## src/rtl/tile_seq_pkg.sv

```systemverilog
// Shared types and width defaults for the tile operation sequencer.
package tile_seq_pkg;

    localparam int unsigned DEFAULT_ROWS_W  = 8;
    localparam int unsigned DEFAULT_SHIFT_W = 6;

    typedef enum logic [1:0] {
        StIdle,
        StRun,
        StDrain
    } seq_state_e;

    typedef struct packed {
        logic [DEFAULT_ROWS_W-1:0]  rows;
        logic [DEFAULT_SHIFT_W-1:0] shift;
        logic                       flip;
    } seq_cmd_t;

endpackage

```

## src/rtl/tile_row_counter.sv

```systemverilog
// Row counter: cleared on load, stepped by inc, compared against the command's row count.
module tile_row_counter #(
    parameter int unsigned W = 9
) (
    input  logic         clock,
    input  logic         reset,
    input  logic         load,
    input  logic         inc,
    input  logic [W-1:0] target,
    output logic         below,
    output logic         hit_next
);

    logic [W-1:0] count_q, count_d;

    always_comb begin
        count_d = count_q;
        if (load) begin
            count_d = '0;
        end else if (inc) begin
            count_d = count_q + 1'b1;
        end
    end

    always_ff @(posedge clock) begin
        if (!reset) begin
            count_q <= '0;
        end else begin
            count_q <= count_d;
        end
    end

    assign below    = count_q < target;
    // True when this cycle's increment (if any) lands exactly on the target.
    assign hit_next = (count_q + W'(inc)) == target;

endmodule

```

## src/rtl/tile_op_sequencer.sv

```systemverilog
// Sequences one tile through preload/compute commands: gates operand rows into the tile,
// holds propagate/shift stable per command, and counts results back to signal completion.
module tile_op_sequencer
    import tile_seq_pkg::*;
#(
    parameter int unsigned ROWS_W       = DEFAULT_ROWS_W,
    parameter int unsigned SHIFT_W      = DEFAULT_SHIFT_W,
    parameter int unsigned TILE_LATENCY = 1
) (
    input  logic               clock,
    input  logic               reset,
    input  logic               cmd_valid,
    output logic               cmd_ready,
    input  logic [ROWS_W-1:0]  cmd_rows,
    input  logic [SHIFT_W-1:0] cmd_shift,
    input  logic               cmd_flip,
    input  logic               op_valid,
    output logic               op_ready,
    output logic               io_in_valid_0,
    output logic               io_in_control_0_propagate,
    output logic [SHIFT_W-1:0] io_in_control_0_shift,
    input  logic               io_out_valid_0,
    output logic               op_done,
    output logic               busy
);

    // One extra bit so a full 2^ROWS_W-1 row command never wraps.
    localparam int unsigned CNT_W = ROWS_W + 1;

    if (TILE_LATENCY == 0) begin : g_latency_check
        $error("TILE_LATENCY must be at least 1");
    end

    seq_state_e         state_q, state_d;
    logic [ROWS_W-1:0]  rows_q;
    logic [SHIFT_W-1:0] shift_q;
    logic               prop_q;

    logic             accept;
    logic             ret;
    logic             issue_below;
    logic             issue_last;
    logic             ret_last;
    logic [CNT_W-1:0] target;

    assign target    = {1'b0, rows_q};
    assign cmd_ready = (state_q == StIdle);
    assign accept    = cmd_valid && cmd_ready;
    assign busy      = (state_q != StIdle);

    assign op_ready      = (state_q == StRun) && issue_below;
    assign io_in_valid_0 = op_valid && op_ready;
    // Results arriving while idle are stray and must not disturb the counters.
    assign ret           = io_out_valid_0 && busy;

    assign io_in_control_0_propagate = prop_q;
    assign io_in_control_0_shift     = shift_q;

    tile_row_counter #(
        .W (CNT_W)
    ) u_issue_cnt (
        .clock    (clock),
        .reset    (reset),
        .load     (accept),
        .inc      (io_in_valid_0),
        .target   (target),
        .below    (issue_below),
        .hit_next (issue_last)
    );

    tile_row_counter #(
        .W (CNT_W)
    ) u_return_cnt (
        .clock    (clock),
        .reset    (reset),
        .load     (accept),
        .inc      (ret),
        .target   (target),
        .below    (),
        .hit_next (ret_last)
    );

    always_ff @(posedge clock) begin
        if (!reset) begin
            state_q <= StIdle;
            rows_q  <= '0;
            shift_q <= '0;
            prop_q  <= 1'b0;
        end else begin
            state_q <= state_d;
            if (accept) begin
                rows_q  <= cmd_rows;
                shift_q <= cmd_shift;
                prop_q  <= prop_q ^ cmd_flip;
            end
        end
    end

    always_comb begin
        state_d = state_q;
        op_done = 1'b0;
        unique case (state_q)
            StIdle: begin
                if (cmd_valid) begin
                    state_d = StRun;
                end
            end
            StRun: begin
                // A zero-row command completes here on its first cycle.
                if (ret_last) begin
                    op_done = 1'b1;
                    state_d = StIdle;
                end else if (io_in_valid_0 && issue_last) begin
                    state_d = StDrain;
                end
            end
            StDrain: begin
                if (ret_last) begin
                    op_done = 1'b1;
                    state_d = StIdle;
                end
            end
            default: state_d = StIdle;
        endcase
    end

endmodule

```

## config.mk

```make
export PLATFORM = asap7
export DESIGN_NAME = tile_op_sequencer
export DESIGN_NICKNAME = d
export VERILOG_FILES = /design/src/rtl/tile_seq_pkg.sv /design/src/rtl/tile_row_counter.sv /design/src/rtl/tile_op_sequencer.sv
export SDC_FILE = /design/constraint.sdc
export NUM_CORES = 1
export LEC_CHECK = 0
export ABC_AREA = 1
export BUFFER_PORTS_ARGS = -buffer_cell BUFx2_ASAP7_75t_R
export CAP_MARGIN = 10
export CORE_UTILIZATION = 30
export CORNER = WC
export CTS_BUF_LIST = BUFx16f_ASAP7_75t_R
export CTS_CLUSTER_DIAMETER = 10
export DETAILED_ROUTE_END_ITERATION = 8
export PLACE_DENSITY = 0.56
export SLEW_MARGIN = 10
export SYNTH_ARGS = -nofsm -noshare
export SYNTH_HDL_FRONTEND = slang
export SYNTH_HIERARCHICAL = 1
export SYNTH_MINIMUM_KEEP_SIZE = 0
export SYNTH_SLANG_ARGS = --single-unit
```

## constraint.sdc

```tcl
# times in ps, capacitances in fF
create_clock -name clock -period 630 [get_ports clock]
set_input_delay 126 -clock clock [delete_from_list [all_inputs] [get_ports clock]]
set_output_delay 126 -clock clock [all_outputs]
set_load 2 [all_outputs]
```

==> results.md, run 1 <==
- DRC viols: 0
- Post-DRT Antenna Nets: 0
- Final setup viols: 0
- Worst-margin pin slew: 138.7 ps
- WL per Instance: 1.504 um
- Final hold vios: 0
- Syn_area_per_cell: 0.1266 sq um
- Area Overhead vs Synth: 20.31%
- GP Congestion: between 0.5 and 0.6
- FMAX: approximately 1.6 GHz
- Final Slew Violations: 0
- Relative slew slack: 56.66%
- Peak supply drop: ~1500 uV
- Pin count of the biggest net entering global routing: 30
- Max-cap violations: 0
- Synthesized area: 39.12 sq um
- R2R depth: 19
- Power Density: 3573 nW/um^2
- First-pass GRT wire length: 1134 um
- IO Port Bufs: 31
- Clk sinks: 35
- Worst-path clk slew: about 15 ps
- Worst r2r src: rows_q[1]
- GRT Resource Usage Total: 4.990%
- Vias in the first global route: between 2,000 and 2,500
- Ports: 32
- Number of H-tree levels: 2
- Die ar.: roughly 180 sq um
- RSZ-0062 raised after global routing: yes
- Setup Crit Path Kind: flip-flop to output pin
- Hold-critical path depth: 1
- CTS tree: done
- Crit path capture: op_done
- Worst-path maximum fanout: 5
- Clk buf depth: 2
- Worst Setup SP: state_q[0]
- Fin crit share: 97.80%
- Worst EP required: 504 ps
- Core Box Area: about 130 sq um
- # fillers: 609
- PnR Total Power: between 150 and 200 uW
- Die X: 13.42 um
- Worst flop-to-flop path endpoint: state_q[0]
- Clock latency at the later pin of the worst-skew pair: ~56 ps
- Die Span Y: 13.42 um
- Hold Crit Class: flip-flop to flip-flop
- Global route overflow: 0
- Status: finished, final reports clean
- Fin Clk Skew: 2.660 ps
- Via density: 5.445
- Root buf cell: BUFx16f
- Crit start category: flip-flop
- PnR worst setup slack: 13.84 ps
- Num CTS Buffers: 5
- Critical Path AT: 490 ps
- Diode count: 0
- Starting DRT DRC Count: 22
- Fin util: 37.49%
- Post-CTS Hold Fix Bufs: 0
- R2R setup slack: 20 ps
- Pleak: around 550 nW
- Minimum clock period: 616.2 ps
- Initial Utilization: slightly above 30%
- Vias: 2,472
- Layout net count: 391
- Row Count: 41
- Nature of the critical path endpoint: output pin
- Setup WS pre-CTS: -5.513 ps
- 1st-pass router iterations: 3
- WHS: slightly below 80 ps
- Yosys warns: 34
- Share of cells above drive strength 1: 40.32%
- Final wirelength: between 600 and 700 um
- Cells after synthesis: 309
- Dpl hpwl: ~560 um
- Fin Setup TNS: 0 ps
==> metrics by stage <==
stage,instances,area [sq um]
2_1_floorplan,311,39.37
3_3_place_gp,433,43.73
3_5_place_dp,433,43.73
4_1_cts,446,46.41
5_1_grt,454,47.06
6_report,454,47.06
==> power by group <==
| part | switching [mW] | internal [mW] | leakage (nW) |
|---|---|---|---|
| logic | 0.0199 | 0.0163 | 417 |
| registers | 0.00173 | 0.0554 | 92.7 |
| clock network | 0.0226 | 0.0517 | 43.5 |
==> worst max-delay path, cell delays in order (launching register included) <==
cell and delay (ps):
DFFHQNx1 77, AND2x2 41, INVx2 14, AND2x4 33
INVx5 13, NOR2x2 24, NAND2x2 31, XOR2x1 44
NAND2x1 25, NOR2x1 25, NAND2x2 23, NOR2x2 18
INVx2 14, AOI21x1 13, BUFx3 35
==> how the worst min path moves through the flow <==
stage,start,endpoint,slack (ps)
floorplan,io_in_control_0_shift[0],io_in_control_0_shift[0],76
global placement,io_in_control_0_shift[1],io_in_control_0_shift[1],78
detailed placement,rows_q[7],rows_q[7],78
CTS,rows_q[7],rows_q[7],79
global route,io_in_control_0_shift[0],io_in_control_0_shift[0],81
finish,rows_q[7],rows_q[7],78
==> layout make-up <==
class	count	area (sq um)	share of cell area (%)
inverter	54	2.581	5.483
tap	82	2.391	5.081
clock inverter	2	0.1021	0.2169
timing repair buffer	66	4.943	10.50
clock buffer	6	1.925	4.089
tie	3	0.1312	0.2788
multi-input combinational	206	24.79	52.66
sequential	35	10.21	21.69
==> state kept, by name, indices dropped and copies added, names as in the netlist <==
name	flops
io_in_control_0_propagate	1
u_issue_cnt/count_q	9
rows_q	8
io_in_control_0_shift	6
u_return_cnt/count_q	9
state_q	2
==> cells in the final DEF, fill, tap and decap left out <==
cell / instances
AO21x1: 2
XOR2x1: 4
AOI22x1: 2
NAND3x1: 7
BUFx6f: 1
XNOR2x2: 13
DFFHQNx1: 35
MAJx2: 3
AND2x2: 7
OAI21x1: 36
INVx5: 1
XNOR2x1: 2
AND3x4: 1
XOR2x2: 6
BUFx3: 1
AND3x1: 13
NAND2x1: 26
BUFx4f: 1
NOR2x1: 16
NOR2x2: 14
OA22x2: 1
AOI21x1: 26
OR2x2: 5
INVx3: 1
NAND3x2: 2
OA211x2: 2
BUFx2: 63
BUFx16f: 6
NAND2x2: 12
TIELOx1: 3
OR2x4: 2
OA21x2: 1
INVx4: 2
OR3x1: 2
INVx2: 4
INVx1: 48
AND2x4: 1
==> per-layer routing <==
metal | track usage (%) | up-vias | share of wire, % | routed length [um]
M7 | 0 | - | 0 | 0
M1 | - | 1070 | - | -
M3 | 9.686 | 71 | 47 | 321
M2 | 11.01 | 1317 | 43 | 293
M6 | 0 | 0 | 0 | 0
M4 | 2.618 | 14 | 8.5 | 58
M5 | 1.135 | 0 | 1.3 | 9
==> timing repair <==
item                                    CTS  global route
endpoints found under the setup margin    3             3
gates resized for setup                   6             4
pin swaps                                 8             9
setup buffers                             5             8
cloned                                    0             0
Power figures use the tool's default switching activity.
==> inputs of run 2 (changes only) <==
--- a/config.mk
+++ b/config.mk
@@ -5,7 +5,6 @@
 export SDC_FILE = /design/constraint.sdc
 export NUM_CORES = 1
 export LEC_CHECK = 0
-export ABC_AREA = 1
 export BUFFER_PORTS_ARGS = -buffer_cell BUFx2_ASAP7_75t_R
 export CAP_MARGIN = 10
 export CORE_UTILIZATION = 30
==> results.md, run 2 <==
- Status: finished with violations
- Failing checks: setup timing
- Fin cells: 424 (-6.6%)
- Worst EP required: 665 ps (+161 ps)
- M3 wire len: 328 um (+2.2%)
- Synthesized area: 35.66 sq um (-8.8%)
- Power Density: 3901 nW/um^2 (+9.2%)
- Dpl hpwl: 527.1 um (-6.6%)
- Setup Crit Path Kind: flip-flop to flip-flop
- R2R depth: 18 (-1)
- Area of the multi-input gates: 20.18 sq um (-19%)
- RSZ-0062 raised after global routing: yes
- Vias in the first global route: 2,450 (+1.8%)
- Hold Crit Class: flip-flop to flip-flop
- CTS tree: done
- Post-DRT Antenna Nets: 0 (unchanged)
- Fin crit share: 117.9% (+20 points)
- Cells after synthesis: 280 (-9.4%)
- Core Box Area: 117.2 sq um (-6.6%)
- Placed Area: 40.42 sq um (-7.6%)
- Design area: 43.11 sq um (-8.4%)
- # fillers: 565 (-7.2%)
- Vias: 2,575 (+4.2%)
- M2 WL: 283 um (-3.4%)
- WHS: 107.6 ps (+29.95 ps)
- WL per Instance: 1.623 um (+7.9%)
- Final wirelength: 688 um (+0.73%)
- Initial Utilization: 30.42% (-0.74 points)
- PnR worst setup slack: -112.7 ps (-126.6 ps)
- Max-cap violations: 0 (unchanged)
- Clock latency at the later pin of the worst-skew pair: 56 ps (about the same)
- Length of routed M4 wiring: 57 um (-1.7%)
- Num CTS Buffers: 5 (unchanged)
- Pin count of the biggest net entering global routing: 20 (-33%)
- Clk buf depth: 2 (unchanged)
- Final hold vios: 0 (unchanged)
- Fin Setup TNS: -512.1 ps (-512.1 ps)
- FMAX: 1.346 GHz (-17%)
- Ports: 32 (unchanged)
- Number of H-tree levels: 2 (unchanged)
- Worst-path clk slew: 15 ps (about the same)
- Post-placement cell count: 410 (-5.3%)
- Die Span Y: 12.90 um (-3.8%)
- Via density: 6.073 (+12%)
- Clk sinks: 35 (unchanged)
- Yosys warns: 34 (unchanged)
- Worst-margin pin slew: 124.9 ps (-13.83 ps)
- GRT Resource Usage Total: 5.237% (+0.25 points)
- Peak supply drop: 1776 uV (+15%)
- Fin Clk Skew: 3.434 ps (+0.7739 ps)
- GP Congestion: 0.5569 (+6.3%)
- Diode count: 0 (unchanged)
- Seq. cell area: 10.21 sq um (unchanged)
- First-pass GRT wire length: 1137 um (+0.26%)
- 1st-pass router iterations: 4 (+1)
- IO Port Bufs: 31 (unchanged)
- Critical Path AT: 778 ps (+288 ps)
- Final Slew Violations: 0 (unchanged)
- Die X: 12.90 um (-3.8%)
- Hold-critical path depth: 2 (+1)
- Setup WS pre-CTS: -124.2 ps (-118.7 ps)
- Pleak: 587.0 nW (+6.1%)
- PnR Total Power: 168.2 uW (about the same)
- Share of cells above drive strength 1: 55.23% (+15 points)
- Layout net count: 363 (-7.2%)
- Global route overflow: 0 (unchanged)
- Relative slew slack: 60.98% (+4.3 points)
- Final setup viols: 8 (+8)
- Syn_area_per_cell: 0.1274 sq um (+0.61%)
- Commonest non-fill, non-tap cells in the layout: 75 x BUFx2, 35 x DFFHQNx1, 33 x INVx1
- Crit start category: flip-flop
- Nature of the critical path endpoint: flip-flop
- Starting DRT DRC Count: 25 (+14%)
- Area Overhead vs Synth: 20.89%
- Fin util: 36.78% (-0.71 points)
- Root buf cell: BUFx16f
- Row Count: 40 (-2.4%)
- Minimum clock period: 742.7 ps (+126.6 ps)
- Biggest regs: u_issue_cnt/count_q x9, u_return_cnt/count_q x9, rows_q x8
- Die ar.: 166.5 sq um (-7.5%)
- Commonest non-fill, non-tap cell in the layout: BUFx2
- Worst-path maximum fanout: 6 (+1)
- DRC viols: 0 (unchanged)
==> run 2: cell types whose count changed in the layout (fill, tap and decap cells not counted), sizes merged, moves of 18 or more <==
| cell | before | now |
|---|---|---|
| BUF | 72 | 90 |
| INV | 56 | 38 |
| OAI21 | 36 | 12 |
| AOI21 | 26 | 2 |
| NAND2 | 38 | 10 |
| NOR2 | 30 | 0 |
==> run 2: path summary, 6_finish.rpt <==
kind                            slack (ps)                     from                      end
worst max register to register        -113                rows_q[0]               state_q[0]
worst min-delay path                   108  u_return_cnt/count_q[8]  u_return_cnt/count_q[8]
worst max-delay path                  -113                rows_q[0]               state_q[0]
worst min register to register         108  u_return_cnt/count_q[8]  u_return_cnt/count_q[8]
==> run 2: worst max-delay path, stage by stage, from the launching register on <==
cell	delay, ps
DFFHQNx1	77
INVx2	19
AND2x4	29
MAJx2	31
MAJx2	31
MAJx2	31
OA21x2	31
OA21x2	34
AND2x4	29
AND3x4	42
INVx4	12
OR4x1	59
BUFx3	38
OR3x2	64
OR3x1	49
AND3x1	24
OA211x2	55
AOI211x1	23
OA211x2	41
==> run 2: power by group <==
group / switching, mW / internal, mW / leakage [nW]
clock: 0.0226 / 0.0517 / 43.5
combinational: 0.0162 / 0.0206 / 451
sequential: 0.000925 / 0.0556 / 92.7
total: 0.0398 / 0.128 / 587
==> run 2: area by class of cell <==
| type | count | share of cell area, % |
|---|---|---|
| flip-flops and latches | 35 | 23.67 |
| tie cells | 3 | 0.3044 |
| inverters | 36 | 4.058 |
| clock inverters | 2 | 0.2367 |
| well taps | 80 | 5.411 |
| multi-input cells | 178 | 46.80 |
| clock buffers | 6 | 4.464 |
| repair buffers | 84 | 15.05 |
==> run 2: per-layer routing <==
| metal | up-vias | global-route usage (%) | part of all wire (%) |
|---|---|---|---|
| M1 | 1070 | - | - |
| M6 | 0 | 0 | 0 |
| M5 | 0 | 1.689 | 2.6 |
| M3 | 128 | 10.44 | 48 |
| M4 | 21 | 2.165 | 8.3 |
| M7 | - | 0 | 0 |
| M2 | 1356 | 11.31 | 41 |
==> run 2: timing repair <==
| action | CTS | global route |
|---|---|---|
| setup buffers | 4 | 3 |
| setup endpoints to repair | 8 | 8 |
| hold endpoints to repair | 0 | 0 |
| gates resized for setup | 8 | 1 |
| hold buffers | 0 | 0 |
| pin swaps | 23 | 15 |
==> inputs of run 3 (changes only) <==
--- a/config.mk
+++ b/config.mk
@@ -16,6 +16,4 @@
 export SLEW_MARGIN = 10
 export SYNTH_ARGS = -nofsm -noshare
 export SYNTH_HDL_FRONTEND = slang
-export SYNTH_HIERARCHICAL = 1
-export SYNTH_MINIMUM_KEEP_SIZE = 0
 export SYNTH_SLANG_ARGS = --single-unit
==> results.md, run 3 <==
- Status: finished, final reports clean
- Yosys top cell by area: DFFHQNx1
- Seq pwr share: 34.5% (+0.8 points)
- Setup Crit Path Kind: flip-flop to output pin
- Relative slew slack: 65.47% (+4.5 points)
- Global route overflow: 0 (unchanged)
- Post-DRT Antenna Nets: 0 (unchanged)
- First-pass GRT wire length: 1027 um (-9.7%)
- Crit start category: flip-flop
- Hold Crit Class: flip-flop to flip-flop
- WP buf/inv: 2 (-1)
- Hold EP: u_issue_cnt.count_q[8]
- Initial Utilization: 31.09% (+0.67 points)
- Sequential area share after synthesis: 30.54%
- Number of H-tree levels: 2 (unchanged)
- Area Overhead vs Synth: 17.45%
- Worst-path cell chain: NAND2x2, INVx3, OR4x1, OR4x1, OA211x2, OA211x2, OA21x2, BUFx6f
- 1st-pass router iterations: 2 (-2)
- Worst-path clk slew: 16 ps (about the same)
- PnR Total Power: 172.0 uW (+2.3%)
- Starting DRT DRC Count: 26 (+4.0%)
- Most frequent cells after synthesis: 35 x DFFHQNx1, 32 x INVx1, 22 x AO21x1, 21 x BUFx2, 20 x AND2x2
- Post-CTS Hold Fix Bufs: 0 (unchanged)
- WL per Instance: 1.690 um (+4.2%)
- Placed Area: 36.07 sq um (-11%)
- Worst-margin pin slew: 110.5 ps (-14.36 ps)
- CTS tree: done
- Final wirelength: 644 um (-6.4%)
- Net Count, Synth: between 200 and 300
- R2R setup slack: 139 ps (+251 ps)
- Nature of the critical path endpoint: output pin
- Vias: 2,381 (-7.5%)
- #FFs+latches synth: 35
- RSZ-0062 raised after global routing: yes
- Fin crit share: 98.75% (-19 points)
- Root buf cell: BUFx16f
- Clk buf depth: 2 (unchanged)
- Peak supply drop: 1913 uV (+7.7%)
- Pin count of the biggest net entering global routing: 19 (-5.0%)
- IO Port Bufs: 31 (unchanged)
- Share of cells above drive strength 1: 45.90% (-9.3 points)
- Die Span Y: 12.55 um (-2.7%)
- Switching Fraction: 25.37% (+1.7 points)
- Top post-synthesis cells by area: DFFHQNx1 31%, XNOR2x2 9.1%, OA211x2 6.6%
- Slowest stage delay, CP: 90 ps (+13 ps)
- Fin cells: 381 (-10%)
- Worst-path maximum fanout: 4 (-2)
- Worst flop-to-flop path endpoint: u_issue_cnt.count_q[6]
- Power Density: 4383 nW/um^2 (+12%)
- Pint: 127.9 uW (about the same)
- Vias in the first global route: 2,178 (-11%)
- Row Count: 38 (-5.0%)
- FMAX: 1.607 GHz (+19%)
- Distinct cell type count after synthesis: 35
- Num CTS Buffers: 5 (unchanged)
- Crit path max-delay family: simple AND/OR/NAND/NOR gates
- Die X: 12.55 um (-2.7%)
- Fin util: 36.52% (-0.26 points)
- Switching power: 43.64 uW (+9.7%)
- Primary FF master, synth: DFFHQNx1
- Post-placement cell count: 360 (-12%)
- Worst EP required: 504 ps (-161 ps)
- Minimum clock period: 622.1 ps (-120.6 ps)
- Biggest regs: u_issue_cnt.count_q x9, u_return_cnt.count_q x9, rows_q x8
- R2R depth: 7 (-11)
- Final hold vios: 0 (unchanged)
- Core Box Area: 107.5 sq um (-8.3%)
- Top-count cell post-synth: DFFHQNx1
- Worst r2r src: rows_q[6]
- Commonest non-fill, non-tap cell in the layout: BUFx2
- Cells after synthesis: 275 (-1.8%)
- Dpl hpwl: 489.9 um (-7.1%)
- Critical path's slowest cell: DFFHQNx1
- Pleak: 497.8 nW (-15%)
- Via density: 6.249 (+2.9%)
- Top-area cell type share of the netlist area: 30.54%
- Yosys warns: 1 (-97%)
- Critical Path AT: 496 ps (-282 ps)
- WHS: 85.58 ps (-22.00 ps)
- Post-synthesis async set-or-reset flop share: 0%
- Commonest non-fill, non-tap cells in the layout: 49 x BUFx2, 33 x DFFHQNx1, 29 x INVx1
- Syn_area_per_cell: 0.1215 sq um (-4.6%)
- Die ar.: 157.6 sq um (-5.3%)
- Clock latency at the later pin of the worst-skew pair: 56 ps (about the same)
- Ports: 32 (unchanged)
- Clk pwr share: 44.2% (about the same)
- Hold-critical path depth: 1 (-1)
- Fin Clk Skew: 3.100 ps (-0.3345 ps)
- Max-cap violations: 0 (unchanged)
- GP Congestion: 0.5382 (-3.4%)
- Hold path start: u_issue_cnt.count_q[8]
- Final setup viols: 0 (-8)
- DRC viols: 0 (unchanged)
- GRT Resource Usage Total: 4.926% (-0.31 points)
- Diode count: 0 (unchanged)
- Synthesized area: 33.42 sq um (-6.3%)
- Clk sinks: 35 (unchanged)
- Layout net count: 324 (-11%)
- Design area: 39.25 sq um (-9.0%)
- Combinational share of power: 21.3% (-0.8 points)
- Final Slew Violations: 0 (unchanged)
run 3: cell types whose count changed in the layout (fill, tap and decap cells not counted), moves of 5 or more:
cell / previous run / this run
BUFx3: 5 / 0
AND2x2: 15 / 20
XOR2x2: 13 / 2
AO21x1: 15 / 22
NOR2x1: 0 / 8
NAND2x1: 8 / 15
BUFx2: 75 / 49
MAJx2: 6 / 0
OAI21x1: 12 / 2
run 3: repair_timing:
action | CTS | global route
setup endpoints to repair | 2 | 2
resized for setup | 1 | 6
setup buffers | 5 | 8
pin swaps | 3 | 4
run 3: kinds of logic after synthesis:
family          count (synthesis)  share of synthesized area, %
compound gates                 65                         21.42
simple gates                   90                         25.57
flops                          35                         30.54
buf+inv                        62                         11.34
xor+xnor                       23                         11.13
run 3: cell type report:
cell class              count  area, sq um
repair buffers             50        3.718
well taps                  76        2.216
clock inverters             2       0.1604
clock buffers               6        1.925
inverters                  34        1.575
fillers                   535        68.23
multi-input cells         178        19.42
flip-flops and latches     35        10.24
run 3: through the flow:
step	setup WS (ps)	TNS (ps)
floorplan	61.43	0
finish	7.894	0
detailed placement	25.87	0
global placement	29.40	0
global route	-2.937	-2.937
CTS	0.8186	0
run 3: routing by layer:
| layer | vias up | wire (um) | GRT usage [%] |
|---|---|---|---|
| M7 | - | 0 | 0 |
| M4 | 10 | 43 | 1.997 |
| M3 | 93 | 289 | 8.820 |
| M2 | 1296 | 300 | 12.10 |
| M5 | 0 | 11 | 1.247 |
| M1 | 982 | - | - |
| M6 | 0 | 0 | 0 |
run 3: worst register-to-register path, stage by stage (launching register included):
cell and delay, ps:
DFFHQNx2 118, INVx1 49, NAND2x1 19, AO22x1 56, AOI211x1 62, NAND2x1 35
OR5x1 85, OA211x2 60
run 3: worst max-delay path by stage:
stage / startpoint / end / slack, ps / depth (start not counted)
finish: state_q[1] / op_done / 8 / 8
global placement: io_out_valid_0 / op_done / 29 / 8
global route: state_q[1] / op_done / -3 / 8
floorplan: state_q[0] / op_done / 61 / 8
detailed placement: io_out_valid_0 / op_done / 26 / 8
CTS: u_return_cnt.count_q[2] / op_done / 0.8 / 7
run 3: power groups by stage:
stage	Sequential, mW	Clock [mW]	Combinational, mW
global route	0.0595	0.0788	0.0385
detailed placement	0.0607	0	0.0345
global placement	0.0607	0	0.0345
floorplan	0.0599	0	0.0313
finish	0.0593	0.0761	0.0367
CTS	0.0593	0.0771	0.0356
